### src/rtl/tlc_conflict_monitor.sv
// tlc_conflict_monitor: safety stage between light controller and lamp drivers.
// Optional fault_count output when TLC_MON_FAULT_LOG_EN is defined.
module tlc_conflict_monitor #(
  parameter int MIN_YELLOW  = 3,
  parameter int FLASH_HALF  = 1,
  parameter int RECOVER_RED = 2
) (
  input  logic       clk,
  input  logic       rst,
  input  logic [2:0] light_M1,
  input  logic [2:0] light_M2,
  input  logic [2:0] light_MT,
  input  logic [2:0] light_S,
  input  logic       clr_fault,
  output logic [2:0] lamp_M1,
  output logic [2:0] lamp_M2,
  output logic [2:0] lamp_MT,
  output logic [2:0] lamp_S,
  output logic       fault,
  output logic [2:0] fault_code
`ifdef TLC_MON_FAULT_LOG_EN
  ,
  output logic [7:0] fault_count
`endif
);

  localparam logic [2:0] RED = 3'b100;
  localparam logic [2:0] YEL = 3'b010;
  localparam logic [2:0] GRN = 3'b001;
  localparam logic [2:0] OFF = 3'b000;

  localparam int YW = $clog2(MIN_YELLOW + 1);
  localparam int RW = $clog2(RECOVER_RED + 1);
  localparam int FW = (FLASH_HALF > 1) ? $clog2(FLASH_HALF) : 1;

  localparam logic [YW-1:0] YMAX = YW'(MIN_YELLOW);
  localparam logic [RW-1:0] RMAX = RW'(RECOVER_RED);
  localparam logic [FW-1:0] FMAX = FW'(FLASH_HALF - 1);

  typedef enum logic {
    S_MONITOR = 1'b0,
    S_FAULT   = 1'b1
  } state_e;

  state_e        state_q, state_d;
  logic [2:0]    in_w   [4];
  logic [2:0]    lamp_q [4];
  logic [2:0]    lamp_d [4];
  logic [2:0]    prev_q [4];
  logic [2:0]    prev_d [4];
  logic [YW-1:0] ycnt_q [4];
  logic [YW-1:0] ycnt_d [4];
  logic [RW-1:0] rcnt_q, rcnt_d;
  logic [FW-1:0] fcnt_q, fcnt_d;
  logic [2:0]    code_q, code_d, code_w;
  logic [3:0]    vld, grn;
  logic          bad_enc, grn_conf, y_skip, y_short, y_to_g;
  logic          all_red;

  assign in_w[0] = light_M1;
  assign in_w[1] = light_M2;
  assign in_w[2] = light_MT;
  assign in_w[3] = light_S;

  // Classify inputs against history; lowest violation code wins.
  always_comb begin
    vld     = '0;
    grn     = '0;
    bad_enc = 1'b0;
    y_skip  = 1'b0;
    y_short = 1'b0;
    y_to_g  = 1'b0;
    for (int i = 0; i < 4; i++) begin
      vld[i] = (in_w[i] == RED) || (in_w[i] == YEL) || (in_w[i] == GRN);
      grn[i] = (in_w[i] == GRN);
      if (!vld[i])
        bad_enc = 1'b1;
      if (prev_q[i] == GRN && in_w[i] == RED)
        y_skip = 1'b1;
      if (prev_q[i] == YEL && in_w[i] == RED && ycnt_q[i] < YMAX)
        y_short = 1'b1;
      if (prev_q[i] == YEL && in_w[i] == GRN)
        y_to_g = 1'b1;
    end
    grn_conf = (grn[3] && (grn[0] || grn[1] || grn[2]))
             || (grn[1] && grn[2]);
    if (bad_enc)
      code_w = 3'd1;
    else if (grn_conf)
      code_w = 3'd2;
    else if (y_skip)
      code_w = 3'd3;
    else if (y_short)
      code_w = 3'd4;
    else if (y_to_g)
      code_w = 3'd5;
    else
      code_w = 3'd0;
  end

  // History, yellow run lengths and all-red run length, both states.
  always_comb begin
    all_red = 1'b1;
    for (int i = 0; i < 4; i++) begin
      prev_d[i] = vld[i] ? in_w[i] : RED;
      ycnt_d[i] = '0;
      if (in_w[i] == YEL)
        ycnt_d[i] = (ycnt_q[i] == YMAX) ? YMAX : ycnt_q[i] + YW'(1);
      if (in_w[i] != RED)
        all_red = 1'b0;
    end
    rcnt_d = '0;
    if (all_red)
      rcnt_d = (rcnt_q == RMAX) ? RMAX : rcnt_q + RW'(1);
  end

  // Monitor/fault next state, lamp drive and flash timing.
  always_comb begin
    state_d = state_q;
    code_d  = code_q;
    fcnt_d  = fcnt_q;
    for (int i = 0; i < 4; i++)
      lamp_d[i] = lamp_q[i];
    unique case (state_q)
      S_MONITOR: begin
        if (code_w != 3'd0) begin
          state_d = S_FAULT;
          code_d  = code_w;
          fcnt_d  = '0;
          for (int i = 0; i < 4; i++)
            lamp_d[i] = RED;
        end else begin
          for (int i = 0; i < 4; i++)
            lamp_d[i] = in_w[i];
        end
      end
      S_FAULT: begin
        if (clr_fault && rcnt_d == RMAX) begin
          state_d = S_MONITOR;
          code_d  = 3'd0;
          fcnt_d  = '0;
          for (int i = 0; i < 4; i++)
            lamp_d[i] = in_w[i];
        end else if (fcnt_q == FMAX) begin
          fcnt_d = '0;
          for (int i = 0; i < 4; i++)
            lamp_d[i] = (lamp_q[0] == RED) ? OFF : RED;
        end else begin
          fcnt_d = fcnt_q + FW'(1);
        end
      end
      default: state_d = S_MONITOR;
    endcase
  end

  // State, lamp and fault-cause registers.
  always_ff @(posedge clk or negedge rst) begin
    if (!rst) begin
      state_q <= S_MONITOR;
      code_q  <= 3'd0;
      fcnt_q  <= '0;
      for (int i = 0; i < 4; i++)
        lamp_q[i] <= RED;
    end else begin
      state_q <= state_d;
      code_q  <= code_d;
      fcnt_q  <= fcnt_d;
      for (int i = 0; i < 4; i++)
        lamp_q[i] <= lamp_d[i];
    end
  end

  // History and run-length registers.
  always_ff @(posedge clk or negedge rst) begin
    if (!rst) begin
      rcnt_q <= '0;
      for (int i = 0; i < 4; i++) begin
        prev_q[i] <= RED;
        ycnt_q[i] <= '0;
      end
    end else begin
      rcnt_q <= rcnt_d;
      for (int i = 0; i < 4; i++) begin
        prev_q[i] <= prev_d[i];
        ycnt_q[i] <= ycnt_d[i];
      end
    end
  end

`ifdef TLC_MON_FAULT_LOG_EN
  logic [7:0] fcount_q;

  // Saturating count of fault entries, kept across recovery.
  always_ff @(posedge clk or negedge rst) begin
    if (!rst)
      fcount_q <= 8'd0;
    else if (state_q == S_MONITOR && state_d == S_FAULT
             && fcount_q != 8'hFF)
      fcount_q <= fcount_q + 8'd1;
  end

  assign fault_count = fcount_q;
`endif

  assign lamp_M1    = lamp_q[0];
  assign lamp_M2    = lamp_q[1];
  assign lamp_MT    = lamp_q[2];
  assign lamp_S     = lamp_q[3];
  assign fault      = (state_q == S_FAULT);
  assign fault_code = code_q;

endmodule

### config.mk
export PLATFORM = asap7
export DESIGN_NAME = tlc_conflict_monitor
export DESIGN_NICKNAME = d
export VERILOG_FILES = /design/src/rtl/tlc_conflict_monitor.sv
export SDC_FILE = /design/constraint.sdc
export NUM_CORES = 1
export LEC_CHECK = 0
export ABC_CLOCK_PERIOD_IN_PS = 775
export BUFFER_PORTS_ARGS = -buffer_cell BUFx2_ASAP7_75t_R
export CORE_UTILIZATION = 39
export CORNER = TC
export CTS_CLUSTER_DIAMETER = 10
export CTS_CLUSTER_SIZE = 28
export DETAILED_ROUTE_END_ITERATION = 7
export PLACE_DENSITY = 0.71
export REMOVE_ABC_BUFFERS = 1
export SLEW_MARGIN = 10
export SYNTH_ARGS = -nofsm -noshare
export SYNTH_HDL_FRONTEND = slang
export SYNTH_SLANG_ARGS = --single-unit
export TNS_END_PERCENT = 50
### constraint.sdc
# times in ps, capacitances in fF
create_clock -name clk -period 775 [get_ports clk]
set_clock_uncertainty 20 [all_clocks]
set_input_delay 155 -clock clk [delete_from_list [all_inputs] [get_ports clk]]
set_output_delay 155 -clock clk [all_outputs]
set_load 3 [all_outputs]
### asap7_excerpts/config.mk
# From asap7/config.mk (excerpt)
# A value set with ?= is a default, which the design's own settings replace.
export DONT_USE_CELLS          = *x1p*_ASAP7* *xp*_ASAP7*
export DONT_USE_CELLS          += SDF* ICG*
export IO_PLACER_H             ?= M4
export IO_PLACER_V             ?= M5
export MIN_ROUTING_LAYER       ?= M2
export MIN_CLK_ROUTING_LAYER   ?= M4
export MAX_ROUTING_LAYER       ?= M7
### asap7_excerpts/tech.lef
# From asap7/lef/asap7_tech_1x_201209.lef (excerpt)
LAYER M2
  TYPE ROUTING ;
  DIRECTION HORIZONTAL ;
  WIDTH 0.018 ;
  PITCH 0.045 0.036 ;
END M2
LAYER M3
  TYPE ROUTING ;
  DIRECTION VERTICAL ;
  PITCH 0.036 ;
  WIDTH 0.018 ;
END M3
LAYER M4
  TYPE ROUTING ;
  DIRECTION HORIZONTAL ;
  PITCH 0.048 ;
  WIDTH 0.024 ;
END M4
LAYER M5
  TYPE ROUTING ;
  DIRECTION VERTICAL ;
  PITCH 0.048 ;
  WIDTH 0.024 ;
END M5
LAYER M6
  TYPE ROUTING ;
  DIRECTION HORIZONTAL ;
  PITCH 0.064 ;
  WIDTH 0.032 ;
END M6
LAYER M7
  TYPE ROUTING ;
  DIRECTION VERTICAL ;
  PITCH 0.064 ;
  WIDTH 0.032 ;
  TYPE ROUTING ;
  DIRECTION VERTICAL ;
END M7
# From asap7/lef/asap7sc7p5t_28_R_1x_220121a.lef (excerpt)
SITE asap7sc7p5t
  CLASS CORE ;
  SIZE 0.054 BY 0.270 ;
END asap7sc7p5t
### asap7_excerpts/setRC.tcl
# From asap7/setRC.tcl (excerpt)
# Resistance in kohm and capacitance in fF, per um of wire. Final timing uses extracted values instead.
set_layer_rc -layer M2 -resistance 4.62311E-02 -capacitance 1.84542E-01
set_layer_rc -layer M3 -resistance 3.63251E-02 -capacitance 1.53955E-01
set_layer_rc -layer M4 -resistance 2.03083E-02 -capacitance 1.89434E-01
set_layer_rc -layer M5 -resistance 1.93005E-02 -capacitance 1.71593E-01
set_layer_rc -layer M6 -resistance 1.18619E-02 -capacitance 1.76146E-01
set_layer_rc -layer M7 -resistance 1.25311E-02 -capacitance 1.47030E-01
set_wire_rc -signal -resistance 3.23151E-02 -capacitance 1.73323E-01
set_wire_rc -clock -resistance 5.13971E-02 -capacitance 1.44549E-01
### asap7_excerpts/cells.lib
/* Parts of the Liberty data used for synthesis and timing (excerpt, values as in the source).
   Cells: for some kinds of gate, the type with the most instances after synthesis of the first run.
   Some cells of the worst setup path after synthesis of the first run are included. Some of that
   path's arcs have their delay table, with only the index points near the path's slews and loads.
   Where several tables fit an arc's edges, the slowest sets its delay; tables that set no delay on
   this path are left out. The other tables are samples, cut to their first index points. Units and
   nominal conditions, the same in each file, are given once. Other cells, attributes and tables are
   omitted. */
/* asap7/lib/NLDM/asap7sc7p5t_AO_RVT_TT_nldm_211120.lib.gz */
library (asap7sc7p5t_AO_RVT_TT_nldm_211120) {
  delay_model : table_lookup;
  capacitive_load_unit (1,ff);
  leakage_power_unit : "1pW";
  time_unit : "1ps";
  voltage_unit : "1V";
  nom_temperature : 25;
  nom_voltage : 0.7;
  operating_conditions (PVT_0P7V_25C) {
    process : 1;
    temperature : 25;
    voltage : 0.7;
  }
  lu_table_template (delay_template_7x7_x1) {
    variable_1 : input_net_transition;
    variable_2 : total_output_net_capacitance;
  }
  cell (AO22x1_ASAP7_75t_R) {
    area : 0.13122;
    pin (Y) {
      direction : output;
      function : "(A1 * A2) + (B1 * B2)";
      timing () {
        related_pin : "A1";
        timing_sense : positive_unate;
        timing_type : combinational;
        when : "(A2 * !B1 * B2)";
        cell_fall (delay_template_7x7_x1) {
          index_1 ("10, 20");
          index_2 ("0.72, 1.44");
          values ( \
            "26.6004, 29.9114", \
            "29.2917, 32.5972" \
          );
        }
      }
    }
    pin (A1) {
      direction : input;
      capacitance : 0.373286;
      rise_capacitance : 0.373286;
      fall_capacitance : 0.372736;
    }
    pin (A2) {
      direction : input;
      capacitance : 0.408576;
      rise_capacitance : 0.404259;
      fall_capacitance : 0.408576;
    }
    pin (B1) {
      direction : input;
      capacitance : 0.396932;
      rise_capacitance : 0.396932;
      fall_capacitance : 0.391589;
    }
    pin (B2) {
      direction : input;
      capacitance : 0.423442;
      rise_capacitance : 0.423442;
      fall_capacitance : 0.423239;
    }
  }
}
/* asap7/lib/NLDM/asap7sc7p5t_INVBUF_RVT_TT_nldm_220122.lib.gz */
library (asap7sc7p5t_INVBUF_RVT_TT_nldm_211120) {
  lu_table_template (delay_template_7x7_x1) {
    variable_1 : input_net_transition;
    variable_2 : total_output_net_capacitance;
  }
  power_lut_template (power_template_7x7_x1) {
    variable_1 : input_transition_time;
    variable_2 : total_output_net_capacitance;
  }
  cell (BUFx4f_ASAP7_75t_R) {
    area : 0.11664;
    pin (Y) {
      direction : output;
      function : "A";
      timing () {
        related_pin : "A";
        timing_sense : positive_unate;
        timing_type : combinational;
        cell_fall (delay_template_7x7_x1) {
          index_1 ("5, 10");
          index_2 ("2.88, 5.76");
          values ( \
            "17.5583, 20.5875", \
            "19.3682, 22.2991" \
          );
        }
      }
    }
    pin (A) {
      direction : input;
      capacitance : 1.00419;
      rise_capacitance : 1.00419;
      fall_capacitance : 1.00375;
    }
  }
  cell (INVx1_ASAP7_75t_R) {
    area : 0.04374;
    leakage_power () {
      value : 51.1588;
    }
    pin (Y) {
      direction : output;
      function : "!A";
      internal_power () {
        related_pin : "A";
        rise_power (power_template_7x7_x1) {
          index_1 ("5, 10");
          index_2 ("0.72, 1.44");
          values ( \
            "0.121576, 0.124757", \
            "0.116237, 0.119238" \
          );
        }
      }
    }
    pin (A) {
      direction : input;
      capacitance : 0.619928;
      rise_capacitance : 0.619928;
      fall_capacitance : 0.619647;
    }
  }
}
/* asap7/lib/NLDM/asap7sc7p5t_OA_RVT_TT_nldm_211120.lib.gz */
library (asap7sc7p5t_OA_RVT_TT_nldm_211120) {
  cell (OA21x2_ASAP7_75t_R) {
    area : 0.10206;
    leakage_power () {
      value : 177.822;
    }
    pin (Y) {
      direction : output;
      function : "(A1 * B) + (A2 * B)";
    }
    pin (A1) {
      direction : input;
      capacitance : 0.554684;
      rise_capacitance : 0.547145;
      fall_capacitance : 0.554684;
    }
    pin (A2) {
      direction : input;
      capacitance : 0.584891;
      rise_capacitance : 0.583924;
      fall_capacitance : 0.584891;
    }
    pin (B) {
      direction : input;
      capacitance : 0.572654;
      rise_capacitance : 0.572654;
      fall_capacitance : 0.565111;
    }
  }
}
/* asap7/lib/NLDM/asap7sc7p5t_SEQ_RVT_TT_nldm_220123.lib */
library (asap7sc7p5t_SEQ_RVT_TT_nldm_220123) {
  power_lut_template (passive_power_template_7x1) {
    variable_1 : input_transition_time;
  }
  cell (DFFASRHQNx1_ASAP7_75t_R) {
    area : 0.37908;
    leakage_power () {
      value : 288.555;
    }
    pin (QN) {
      direction : output;
      function : "IQN";
    }
    pin (CLK) {
      direction : input;
      capacitance : 0.462899;
      rise_capacitance : 0.462899;
      fall_capacitance : 0.461096;
      internal_power () {
        when : "(!D * !RESETN * !SETN * !QN)";
        rise_power (passive_power_template_7x1) {
          index_1 ("5, 10");
          values ( \
            "0.267014, 0.264108" \
          );
        }
      }
    }
    pin (D) {
      direction : input;
      capacitance : 0.561679;
      rise_capacitance : 0.561679;
      fall_capacitance : 0.558755;
    }
    pin (RESETN) {
      direction : input;
      capacitance : 0.73979;
      rise_capacitance : 0.73979;
      fall_capacitance : 0.737324;
    }
    pin (SETN) {
      direction : input;
      capacitance : 1.07945;
      rise_capacitance : 1.07724;
      fall_capacitance : 1.07945;
    }
    ff (IQN,IQNN) {
      clear : "!SETN";
      clocked_on : "CLK";
      next_state : "!D";
      preset : "!RESETN";
    }
  }
}
/* asap7/lib/NLDM/asap7sc7p5t_SIMPLE_RVT_TT_nldm_211120.lib.gz */
library (asap7sc7p5t_SIMPLE_RVT_TT_nldm_211120) {
  lu_table_template (delay_template_7x7_x1) {
    variable_1 : input_net_transition;
    variable_2 : total_output_net_capacitance;
  }
  cell (AND2x2_ASAP7_75t_R) {
    area : 0.08748;
    leakage_power () {
      value : 149.786;
    }
    pin (Y) {
      direction : output;
      function : "(A * B)";
    }
    pin (A) {
      direction : input;
      capacitance : 0.483326;
      rise_capacitance : 0.483326;
      fall_capacitance : 0.470103;
    }
    pin (B) {
      direction : input;
      capacitance : 0.526322;
      rise_capacitance : 0.526025;
      fall_capacitance : 0.526322;
    }
  }
  cell (NOR3x1_ASAP7_75t_R) {
    area : 0.16038;
    pin (Y) {
      direction : output;
      function : "(!A * !B * !C)";
      timing () {
        related_pin : "C";
        timing_sense : negative_unate;
        timing_type : combinational;
        cell_rise (delay_template_7x7_x1) {
          index_1 ("10, 20, 40");
          index_2 ("0.72, 1.44");
          values ( \
            "13.4877, 16.3987", \
            "15.7965, 18.8082", \
            "18.843, 22.2497" \
          );
        }
      }
    }
    pin (A) {
      direction : input;
      capacitance : 1.31584;
      rise_capacitance : 1.31584;
      fall_capacitance : 1.31276;
    }
    pin (B) {
      direction : input;
      capacitance : 1.27821;
      rise_capacitance : 1.22697;
      fall_capacitance : 1.27821;
    }
    pin (C) {
      direction : input;
      capacitance : 1.2352;
      rise_capacitance : 1.17855;
      fall_capacitance : 1.2352;
    }
  }
  cell (OR5x1_ASAP7_75t_R) {
    area : 0.11664;
    pin (Y) {
      direction : output;
      function : "(A) + (B) + (C) + (D) + (E)";
      timing () {
        related_pin : "E";
        timing_sense : positive_unate;
        timing_type : combinational;
        cell_fall (delay_template_7x7_x1) {
          index_1 ("5, 10, 20");
          index_2 ("0.72, 1.44, 2.88");
          values ( \
            "45.4282, 49.9858, 57.2298", \
            "46.5301, 51.051, 58.3369", \
            "48.4148, 52.9409, 60.2208" \
          );
        }
      }
    }
    pin (A) {
      direction : input;
      capacitance : 0.516661;
      rise_capacitance : 0.516661;
      fall_capacitance : 0.515297;
    }
    pin (B) {
      direction : input;
      capacitance : 0.469667;
      rise_capacitance : 0.458156;
      fall_capacitance : 0.469667;
    }
    pin (C) {
      direction : input;
      capacitance : 0.468006;
      rise_capacitance : 0.456165;
      fall_capacitance : 0.468006;
    }
    pin (D) {
      direction : input;
      capacitance : 0.468636;
      rise_capacitance : 0.457041;
      fall_capacitance : 0.468636;
    }
    pin (E) {
      direction : input;
      capacitance : 0.505944;
      rise_capacitance : 0.493509;
      fall_capacitance : 0.505944;
    }
  }
}
Word level (Yosys, flattened, before mapping). Index checks and enable logic that the tools add are counted.

Add/sub/neg operators: 6. $lt $le $gt $ge: 4. Eq/ne operators: 34. Muxes and demuxes: 54. Bitwise operators: 1. Reduce and logical (&&, ||, !) cells: 32.

Operators with widths (count): 12-bit 2-to-1 mux (3); 3-bit 2-to-1 mux (12); 1-bit 2-to-1 mux (25); 3-bit by 1-bit equality test with 1-bit output, second input constant (8); 3-bit by 2-bit equality test with 1-bit output, second input constant (8); 12-bit case mux with 2 select lines (1); 2-bit 2-to-1 mux (10); 1-bit logical AND (19); 3-bit equality test, second input constant (5); 2-bit equality test, second input constant (6); 3-bit inequality test, second input constant (4); 1-bit logical OR (11); 2-bit by 1-bit adder with 2-bit output, second input constant (5); 2-bit less-than comparator, second input constant (4); 3-bit case mux with 2 select lines (1); 1-bit case mux with 2 select lines (2); 3-bit by 2-bit inequality test with 1-bit output, second input constant (1); 3-bit nonzero test (1); 2-bit by 1-bit inequality test with 1-bit output, second input constant (1); 2-bit inequality test, second input constant (1); 2-bit AND reduction (1); 1-bit adder, second input constant (1); 1-bit inverter (1).

Flip-flop bits (word level): 39. Logic and storage cells: 147.

Logic depth before layout (Yosys ltp). Gate-level depths: netlist of the first run.

Word-level depth: 14. Mapped depth: 9. Depth with buffers taken out: 7.

Least setup slack after synthesis of the first run. Ideal clock, no wire load.

Path kind: input to register. From: input light_MT[1]. To: register lamp_q, in the netlist lamp_M1[2]. Library setup time: 8.5 ps. Arrival: 389.0 ps. Data required time: 746.5 ps. Slack: 357.6 ps. Cell stages on the path: 9. Cells stage by stage: BUFx4f -> AO22x1 -> OR4x1 -> OR5x1 -> NOR3x1 -> AO32x1 -> BUFx6f -> INVx6 -> AO22x2.

RTL lines: start, declared (RTL line 12) `input logic [2:0] light_MT,`; end signal, assigned by index (RTL line 169) `lamp_q[i] <= lamp_d[i];`; end, declared (RTL line 47) `logic [2:0] lamp_q [4];`.

The excerpt's cells in the synthesized netlist of the first run.
Instances and area: INVx1 (count 42, area 1.837 um^2); DFFASRHQNx1 (count 38, area 14.405 um^2); AND2x2 (count 16, area 1.400 um^2); OA21x2 (count 12, area 1.225 um^2); AO22x1 (count 4, area 0.525 um^2); NOR3x1 (count 2, area 0.321 um^2); BUFx4f (count 2, area 0.233 um^2); OR5x1 (count 1, area 0.117 um^2); other types (23) (count 78, area 8.150 um^2); total (count 195, area 28.212 um^2).

Cell delays on the worst setup path before layout of the first run. Ideal clock, no wire load.

Path kind: input to register. Input arrival: 155.0 ps.

Arcs: BUFx4f (arc A->Y, transitions fall->fall, input transition 0.0 ps, load 5.23 fF, arc delay 18.3 ps); AO22x1 (arc A1->Y, transitions fall->fall, input transition 13.4 ps, load 0.59 fF, arc delay 26.9 ps); OR4x1 (arc A->Y, transitions fall->fall, input transition 10.5 ps, load 1.07 fF, arc delay 34.7 ps); OR5x1 (arc E->Y, transitions fall->fall, input transition 16.6 ps, load 1.24 fF, arc delay 51.0 ps); NOR3x1 (arc C->Y, transitions fall->rise, input transition 20.1 ps, load 1.38 fF, arc delay 18.6 ps); AO32x1 (arc B2->Y, transitions rise->rise, input transition 22.3 ps, load 1.20 fF, arc delay 29.2 ps); BUFx6f (arc A->Y, transitions rise->rise, input transition 17.9 ps, load 7.69 fF, arc delay 22.9 ps); INVx6 (arc A->Y, transitions rise->fall, input transition 15.7 ps, load 2.79 fF, arc delay 8.0 ps); AO22x2 (arc A2->Y, transitions fall->fall, input transition 7.5 ps, load 0.56 fF, arc delay 24.5 ps).

Arrival: 389.0 ps. Data required time: 746.5 ps. Slack: 357.6 ps.

==> impl_results.md, run 1 <==
* Initial Util at a little under 40%
* Vias at about 1,800
* HP Start: rcnt_q[1]
* Post-Syn Area at 28.21 um2
* Wire per inst at about 1.4 um
* Fillers at 392
* Max Slew Vio Count at 0
* Power, Total at approximately 0.082 mW
* Yosys cell types at 31
* Register area share after synthesis at between 50 and 60%
* CTS tree: done
* Final Hold Violating Endpoints at 0
* Crit path launch type: input pin
* R2r startpoint: prev_q[0]
* CTS buffer count at 5
* DRC at 0
* Tightest Pin Transition at between 150 and 200 ps
* CTS Hold Buffers Added at 0
* Proportion of layout cells with a drive suffix above 1 at 31.54%
* Post-Route WL at 465 um
* Clock H-tree levels at 2
* I/O Pins at 31
* CTS Root Cell: BUFx2
* Flop pwr share at 48.1%
* Core ar. at between 70 and 80 um2
* Internal power at around 0.055 mW
* WP data required at around 790 ps
* Number of global-route vias before repair at between 1,500 and 2,000
* Final setup fails at 0
* Largest net degree at the start of global routing at 39
* Main synth FF type: DFFASRHQNx1
* Clock power share at 37.7%
* Core Rows at 31
* Setup TNS Final at 0 ps
* Hold Path End: rcnt_q[0]
* Tmin final at between 400 and 500 ps
* Net Sw Power at around 0.028 mW
* DR iter-0 viols at 57
* Wire length on M4 at 41 um
* Sw Ratio at around 34%
* Post-CTS Resized at 0
* Avg Inst Size Synth at approximately 0.14 um2
* Diodes inserted at 0
* Hpwl dp at ~390 um
* Input/output buffers at 30
* Max Freq at about 2500 MHz
* Routed vias/inst at about 5.6
* Relative slew slack at 42.38%
* Clock Tree Buf Depth at 2
* Static leakage at about 23 nW
* Clk Latency, worst-skew pair at between 50 and 60 ps
* Critical Path End Type: flop
* M3 wire len at roughly 230 um
* Max-cap violations at 0
* Width of the die at ~11 um
* Worst-path clk slew at 34 ps
* Reg-to-reg setup timing slack at roughly 450 ps
* GP Congestion at between 0.5 and 0.6
* Final period util at 51.81%
* Crit-path max FO at 9
* Cell depth of the worst hold path at 1
* Hold/Removal Path Class: flop to flop
* Arrival time worst endpoint at between 400 and 500 ps
* RSZ-0062 raised after global routing: false
* Async set or reset register ratio after synthesis at between 90% and 100%
* Cells after Synth at approximately 200
* Maximum VDD drop at 0.6569 mV
* Nets at 274
* Seq cells post-synth at 38
* Cell Pwr Density at around 2500 nW/um2
* CTS Sinks at 38
* Status: finished, final reports clean
* First-pass GRT wire length at ~760 um
* Total GRT Usage at approximately 5.4%
* Die Span Y at around 11 um
* Area grow syn2layout at 19.02%
* YS warnings at 1
* Total grt overflow at 0
* Worst-case reg-to-reg path depth at 7
* Post-CTS Setup Bufs at 0
* Post-DRT Antenna Nets at 0
* TritonRoute pass-1 iters at 3
* Routed length on M2 at about 170 um
* R2R Path End: lamp_M2[2]
* Combinational Power Share at 14.2%
* CP Class: input pin to flop
* Die area at 110.4 um2
[synthesized netlist by cell type (2+ instances only)]
master	instances	area [um2]
DFFASRHQNx1	38	14.41
NOR2x1	12	1.050
AND5x1	10	1.166
BUFx2	4	0.2916
AND2x2	16	1.400
OA21x2	12	1.225
AO21x1	4	0.3499
AO22x2	4	0.5832
INVx1	42	1.837
AND3x1	9	0.7873
AO22x1	4	0.5249
OR2x2	7	0.6124
AO32x1	2	0.2333
XNOR2x2	2	0.3208
NOR3x1	2	0.3208
BUFx3	3	0.2624
AND4x1	4	0.4082
OR4x1	4	0.4082
BUFx4f	2	0.2333
AOI22x1	3	0.4374
[logic make-up after synthesis]
kind of cell | synth area share [%]
flops | 51.06
xor+xnor | 1.705
other cells | 0.1550
compound gates | 13.75
buf+inv | 10.23
simple gates | 23.10
[power groups by stage]
stage,clock network (mW),registers [mW],logic [mW]
after floorplan,0,0.0408,0.00685
after global placement,0,0.0409,0.0115
after detailed placement,0,0.0409,0.0116
after CTS,0.0315,0.0396,0.0117
after global routing,0.0338,0.0396,0.0124
final,0.0310,0.0396,0.0117
[sequential cells by signal, summed over array words and instances, names as in the netlist]
signal / flops
fault: 1
fault_code: 3
lamp_M1: 3
lamp_M2: 3
lamp_MT: 3
lamp_S: 3
prev_q: 12
rcnt_q: 2
ycnt_q: 8
[placed cells by master (no fill, tap or decap), types with 2 or more instances in the layout]
cell type    count
AND2x2          16
AND3x1           9
AND4x1           4
AND5x1          10
AO21x1           4
AO22x1           4
AO22x2           4
AO32x1           2
AOI22x1          3
BUFx2           35
DFFASRHQNx1     38
INVx1           42
INVx3            2
NOR2x1          12
NOR3x1           2
OA21x2          12
OR2x2            7
OR4x1            4
TIEHIx1         38
XNOR2x2          2
[worst max-delay path by stage]
stage	to	from	slack, ps	depth (start not counted)
floorplan	lamp_M1[0]	light_M2[1]	363	6
global placement	lamp_M2[1]	light_MT[2]	323	7
detailed placement	lamp_S[1]	light_MT[2]	320	7
CTS	lamp_M2[1]	light_MT[2]	376	7
global route	lamp_S[1]	light_MT[1]	372	7
finish	lamp_M2[1]	light_MT[2]	373	7
[per-layer routing]
metal  up-vias  global-route usage [%]  part of all wire (%)
M4          19                   1.837                   8.8
M5           0                   1.950                   4.1
M3          86                   10.70                    50
M6           0                       0                     0
M7           -                       0                     0
M2         983                   11.74                    36
M1         731                       -                     -
[worst max-delay path, stage by stage]
cell and delay (ps):
BUFx2 26, OA21x2 28, OR4x1 38, OR5x1 52
NOR3x1 19, AO32x1 61, AND2x2 35
[metrics by stage]
step | util, % | instances | area (um2) | worst slack, ps | hold WS, ps
3_5_place_dp | 46.35 | 314 | 32.89 | 319.7 | 45.88
2_1_floorplan | - | 222 | 28.90 | 363.0 | 42.72
6_report | 47.32 | 322 | 33.58 | 373.4 | 44.12
5_1_grt | 47.32 | 322 | 33.58 | 371.9 | 44.96
4_1_cts | 47.32 | 322 | 33.58 | 375.7 | 43.56
3_3_place_gp | 46.35 | 314 | 32.89 | 323.1 | 45.58
[area by class of cell]
type	instances	area (um2)	share of cell area, %
Multi-Input combinational cell	103	10.88	32.39
Sequential cell	38	14.41	42.90
Timing Repair Buffer	30	2.187	6.513
Inverter	43	1.954	5.819
Clock buffer	6	0.5395	1.607
Tap cell	62	1.808	5.384
Clock inverter	2	0.1458	0.4342
Tie cell	38	1.662	4.950
Power figures use the tool's default switching activity.
==> run 2, diff against run 1 <==
--- a/config.mk
+++ b/config.mk
@@ -5,7 +5,7 @@
 export SDC_FILE = /design/constraint.sdc
 export NUM_CORES = 1
 export LEC_CHECK = 0
-export ABC_CLOCK_PERIOD_IN_PS = 775
+export ABC_CLOCK_PERIOD_IN_PS = 370
 export BUFFER_PORTS_ARGS = -buffer_cell BUFx2_ASAP7_75t_R
 export CORE_UTILIZATION = 39
 export CORNER = TC
==> constraint.sdc (replaced) <==
# times in ps, capacitances in fF
create_clock -name clk -period 370 [get_ports clk]
set_clock_uncertainty 20 [all_clocks]
set_input_delay 74 -clock clk [delete_from_list [all_inputs] [get_ports clk]]
set_output_delay 74 -clock clk [all_outputs]
set_load 3 [all_outputs]
==> run 2 against run 1 <==
Effect of this change: non-clock buffer count up 2; sequential power up 110%; count of clock-buffer cells in the layout unchanged; cell count up 0.62%; register-to-register slack worse by 390 ps; global-route usage up 0.29 points; die area unchanged; worst setup slack worse by 310 ps; final area up 0.69%; critical path type is now flop to flop; largest cell class unchanged; largest power group unchanged.
==> impl_results.md, run 2 (same netlist as run 1, synthesis figures left out) <==
* Dpl cells at approximately 320
* CTS buffer count at 5
* Cell Pwr Density at around 5000 nW/um2
* Area grow syn2layout at 19.85%
* Die area at between 100 and 150 um2
* Worst-path clk slew at about 35 ps
* Hold/Removal Path Class: input pin to asynchronous set/reset pin
* Routed vias/inst at around 5.8
* CTS Root Cell: BUFx2
* Total grt overflow at 0
* Post-CTS Setup Bufs at 0
* Critical Path End Type: flop
* Max-cap violations at 0
* Final worst slack at ~61 ps
* Number of global-route vias before repair at about 1,800
* Tightest Pin Transition at about 140 ps
* Post-CTS Resized at 0
* CTS Hold Buffers Added at 0
* Clk Latency, worst-skew pair at approximately 54 ps
* Max Slew Vio Count at 0
* Crit-path max FO at 9
* GP Congestion at 0.5572
* Status: finished, final reports clean
* Final period util at between 80% and 90%
* TritonRoute pass-1 iters at 2
* Final Hold Violating Endpoints at 0
* Worst-case reg-to-reg path depth at 8
* DRC at 0
* Final setup fails at 0
* Static leakage at 23.83 nW
* RSZ-0062 raised after global routing: false
* Initial Util at about two fifths
* WP data required at a little under 400 ps
* Layout Utilization at between 40% and 50%
* Setup TNS Final at 0 ps
* DP Worst Slack at approximately 15 ps
* Biggest register: prev_q
* R2R Path End: lamp_M1[2]
* Core ar. at 70.96 um2
* Hpwl dp at between 300 and 400 um
* Non-Filler Instances at 324
* Final Cell Area at roughly 34 um2
* Max Freq at between 3000 and 4000 MHz
* Nets at about 280
* Post-Route WL at 479 um
* CTS Sinks at 38
* Relative slew slack at approximately 57%
* CP Class: flop to flop
* Proportion of layout cells with a drive suffix above 1 at about 32%
* Diodes inserted at 0
* Wire per inst at 1.478 um
* Maximum VDD drop at 1.473 mV
* Largest net degree at the start of global routing at 29
* Number of flip-flops under the largest register name at 12
* Die Span Y at about 11 um
* Clock Tree Buf Depth at 2
* Core Rows at 31
* Most common library cell in the layout ignoring fill and taps: INVx1
* Crit path launch type: flop
* Area post-placement at between 30 and 40 um2
* Tmin final at ~310 ps
* Vias at about 1,900
* Arrival time worst endpoint at between 300 and 400 ps
* Clock H-tree levels at 2
* Largest registers: prev_q: 12 flops, ycnt_q: 8 flops
* I/O Pins at 31
* Total GRT Usage at roughly 5.7%
* First-pass GRT wire length at a little under 800 um
* Width of the die at approximately 11 um
* DR iter-0 viols at 42
* Most frequent cells in the layout: INVx1, DFFASRHQNx1, TIEHIx1
* Post-DRT Antenna Nets at 0
* Input/output buffers at 30
* R2r startpoint: prev_q[0]
* Reg-to-reg setup timing slack at 61 ps
* CTS tree: done
## run 2: cell types whose count changed in the layout (fill, tap and decap cells not counted)
cell | before | now
BUFx3 | 0 | 1
BUFx6f | 0 | 1
## run 2: layout make-up
class | count | area [um2]
multi-input combinational | 103 | 10.88
fill | 371 | 37.15
clock inverter | 2 | 0.1458
timing repair buffer | 32 | 2.420
clock buffer | 6 | 0.5395
tap | 62 | 1.808
inverter | 43 | 1.954
sequential | 38 | 14.41
tie | 38 | 1.662
## run 2: critical path: stages, from the launching register on
cell         delay, ps
DFFASRHQNx1         74
INVx1               14
AND5x1              42
OR4x1               28
NOR3x1              22
AO32x1              36
BUFx6f              23
INVx6                9
AO22x2              22
## run 2: how the worst max path moves through the flow
stage	cells past startpoint	slack [ps]	startpoint	endpoint
after floorplan	6	39	light_M2[1]	lamp_M1[0]
after global placement	9	18	light_MT[2]	lamp_S[2]
after detailed placement	9	15	light_MT[2]	lamp_MT[2]
after CTS	8	61	prev_q[0]	lamp_MT[2]
after global routing	8	51	prev_q[0]	lamp_M1[2]
final	8	61	prev_q[0]	lamp_M1[2]
## run 2: power by group
part           leakage (nW)  total [mW]  internal, mW  switching, mW
clock                 0.733      0.0645        0.0250         0.0395
sequential             6.06      0.0829        0.0810        0.00185
combinational          17.0      0.0248       0.00877         0.0160
total                  23.8       0.172         0.115         0.0574
## run 2: metal layers
metal / vias up / wire length, um / track usage (%)
M5: 0 / 18 / 2.333
M6: 0 / 0 / 0
M7: - / 0 / 0
M3: 98 / 241 / 11.30
M1: 735 / - / -
M2: 1020 / 181 / 12.32
M4: 24 / 37 / 1.763
## run 2: metrics by stage
step,power (mW),hold slack [ps]
3_5_place_dp,0.1103,45.91
5_1_grt,0.1786,16.02
3_3_place_gp,0.1100,45.51
6_report,0.1721,13.37
4_1_cts,0.1731,17.22
2_1_floorplan,0.09975,27.33
==> run 3, diff against run 2 <==
--- a/config.mk
+++ b/config.mk
@@ -5,14 +5,15 @@
 export SDC_FILE = /design/constraint.sdc
 export NUM_CORES = 1
 export LEC_CHECK = 0
-export ABC_CLOCK_PERIOD_IN_PS = 370
+export ABC_AREA = 1
+export ABC_CLOCK_PERIOD_IN_PS = 280
 export BUFFER_PORTS_ARGS = -buffer_cell BUFx2_ASAP7_75t_R
 export CORE_UTILIZATION = 39
 export CORNER = TC
 export CTS_CLUSTER_DIAMETER = 10
 export CTS_CLUSTER_SIZE = 28
 export DETAILED_ROUTE_END_ITERATION = 7
-export PLACE_DENSITY = 0.71
+export PLACE_DENSITY = 0.72
 export REMOVE_ABC_BUFFERS = 1
 export SLEW_MARGIN = 10
 export SYNTH_ARGS = -nofsm -noshare
==> constraint.sdc (replaced) <==
# times in ps, capacitances in fF
create_clock -name clk -period 280 [get_ports clk]
set_clock_uncertainty 20 [all_clocks]
set_input_delay 56 -clock clk [delete_from_list [all_inputs] [get_ports clk]]
set_output_delay 56 -clock clk [all_outputs]
set_load 3 [all_outputs]
==> run 3 against run 2 <==
Effect of this change: the run now ends with negative setup slack unresolved; combinational power rose by 74%; largest cell class unchanged; highest routed layer unchanged; worst hold slack worse by 3.1 ps; critical path type unchanged; global-route usage rose by 0.27 points; final area is 18% higher; synthesized cell count up 11%; critical endpoint is now lamp_S[1]; register-to-register slack lost 79 ps.
==> impl_results.md, run 3 <==
* Final Cell Area at approximately 40 um2
* Largest registers: prev_q: 12 flops, ycnt_q: 8 flops
* Relative slew slack at ~57%
* Most frequent cell after synthesis: INVx1
* M3 wire len at about 250 um
* CTS buffer count at 5
* Reg-to-reg setup timing slack at -18 ps
* YS warnings at 1
* Total GRT Usage at 5.925%
* Post-Route WL at approximately 510 um
* Avg Inst Size Synth at approximately 0.14 um2
* Largest cells by area after synthesis: DFFASRHQNx1, NAND2x1, INVx1, NOR2x1, AOI21x1
* Max-cap violations at 0
* CP Class: flop to flop
* I/O Pins at 31
* Final period util at 106.4%
* Nets at ~340
* Crit-path max FO at 8
* TritonRoute pass-1 iters at 2
* CTS Root Cell: BUFx2
* Diodes inserted at 0
* Most frequent cells in the layout: INVx1, BUFx3, DFFASRHQNx1, TIEHIx1, BUFx2
* Register area share after synthesis at a little under half
* Post-DRT Antenna Nets at 0
* Die area at between 100 and 150 um2
* Final worst slack at -18.00 ps
* Critical Path End Type: flop
* Max Freq at about 3400 MHz
* CTS tree: done
* Most frequent cells after synthesis: INVx1, DFFASRHQNx1, NAND2x1
* First-pass GRT wire length at between 800 and 900 um
* DRC at 0
* WP data required at approximately 300 ps
* Vias at approximately 2,000
* RSZ-0062 raised after global routing: true
* Area post-placement at 38.80 um2
* Total grt overflow at 0
* Clock Tree Buf Depth at 2
* Static leakage at approximately 32 nW
* Yosys cell types at 26
* Most common library cell in the layout ignoring fill and taps: INVx1
* Tightest Pin Transition at between 100 and 150 ps
* Number of global-route vias before repair at ~2,000
* Hpwl dp at around 420 um
* Hold/Removal Path Class: input pin to flop
* Wire per inst at between 1 and 1.5 um
* Core ar. at between 70 and 80 um2
* Die Span Y at about 11 um
* Failing checks: negative setup slack
* Tmin final at 298.0 ps
* Core Rows at 32
* Seq cells post-synth at 38
* Cell Pwr Density at around 6300 nW/um2
* Number of flip-flops under the largest register name at 12
* GP Congestion at around 0.53
* Fillers at 407
* Cells after Synth at between 200 and 250
* Wire length on M4 at around 52 um
* Biggest register: prev_q
* Proportion of layout cells with a drive suffix above 1 at about 36%
* Routed length on M2 at between 150 and 200 um
* Final setup fails at 15
* Status: finished with violations
* Width of the die at between 10 and 15 um
* Input/output buffers at 30
* Area leader, netlist: DFFASRHQNx1
* Arrival time worst endpoint at about 310 ps
* Routed vias/inst at around 5
* Area grow syn2layout at 32.50%
* CTS Sinks at 38
* Clk Latency, worst-skew pair at 53 ps
* Yosys top cell area share at 47.64%
* Crit path launch type: flop
* Main synth FF type: DFFASRHQNx1
* Maximum VDD drop at 1.629 mV
* Async set or reset register ratio after synthesis at 100.0%
* Post-Syn Area at approximately 30 um2
* DR iter-0 viols at 21
* Initial Util at 40.01%
* Non-Filler Instances at 392
* Final Hold Violating Endpoints at 0
* Max Slew Vio Count at 0
* Clock H-tree levels at 2
* Largest net degree at the start of global routing at 28
* Worst-path clk slew at 35 ps
* Dpl cells at 380
## run 3: cell types whose count changed in the layout (fill, tap and decap cells not counted), moves of 10 or more
cell     previous run  this run
AND2x2             16         2
AND5x1             10         0
AOI21x1             1        11
BUFx3               1        39
INVx2               0        11
NAND2x1             1        24
## run 3: worst paths after layout
kind / from / endpoint / cells past startpoint
max: prev_q[8] / lamp_S[1] / 12
min: light_M2[0] / lamp_M2[0] / 4
max reg2reg: prev_q[8] / lamp_S[1] / 12
min reg2reg: fault_code[0] / fault_code[0] / 1
max in group asynchronous: rst / lamp_S[0] / 3
min in group asynchronous: rst / lamp_M2[0] / 2
## run 3: final cells by class
cell class	instances	area (um2)	share of cell area (%)
multi-input cells	114	12.29	30.68
repair buffers	75	6.401	15.98
well taps	64	1.866	4.658
inverters	55	2.624	6.550
tie cells	38	1.662	4.148
clock buffers	8	0.8165	2.038
flip-flops and latches	38	14.41	35.95
## run 3: through the flow
| stage | power (mW) | setup TNS, ps | hold WS [ps] | worst slack, ps | util (%) |
|---|---|---|---|---|---|
| after floorplan | 0.1335 | -184.2 | 9.332 | -23.45 | - |
| after global placement | 0.1544 | -711.3 | 36.53 | -49.37 | 51.33 |
| after detailed placement | 0.1548 | -767.6 | 37.13 | -51.96 | 51.33 |
| after CTS | 0.2528 | -261.6 | 9.005 | -19.15 | 53.01 |
| after global routing | 0.2593 | -437.3 | 7.224 | -31.75 | 53.01 |
| final | 0.2506 | -241.2 | 10.23 | -18.00 | 53.01 |
## run 3: power breakdown
group / internal [mW] / switching [mW]
logic: 0.0180 / 0.0251
clock network: 0.0485 / 0.0503
registers: 0.106 / 0.00237
total: 0.173 / 0.0778
## run 3: critical path: stages, from the launching register on
cell	delay [ps]
DFFASRHQNx1	68
NAND2x1	20
NOR2x1	18
NAND2x1	18
OAI21x1	15
NOR2x1	18
INVx1	12
NOR2x1	13
INVx2	11
NOR2x2	16
NAND2x2	13
BUFx6f	23
AOI21x1	14
## run 3: timing repair
item | 4_1_cts | 5_1_grt
endpoints found under the hold margin | 2 | 0
endpoints found under the setup margin | 16 | 16
gates resized for setup | 1 | 0
hold buffers | 1 | 0
pin swaps | 5 | 1
gates cloned | 0 | 0
setup buffers | 3 | 0
## run 3: cell families after synthesis
kind of cell | Yosys count | synth area share [%]
buffers and inverters | 63 | 11.76
AND/OR/NAND/NOR | 82 | 27.97
AO/OA/AOI/OAI | 31 | 11.96
XOR/XNOR | 1 | 0.5304
other | 1 | 0.1446
flip-flops | 38 | 47.64
## run 3: metal layers
layer | part of all wire (%) | global-route usage [%] | vias up
M1 | - | - | 832
M2 | 37 | 12.83 | 1053
M3 | 49 | 11.69 | 88
M4 | 10 | 2.389 | 25
M5 | 3.4 | 2.148 | 0
M6 | 0 | 0 | 0
M7 | 0 | 0 | -
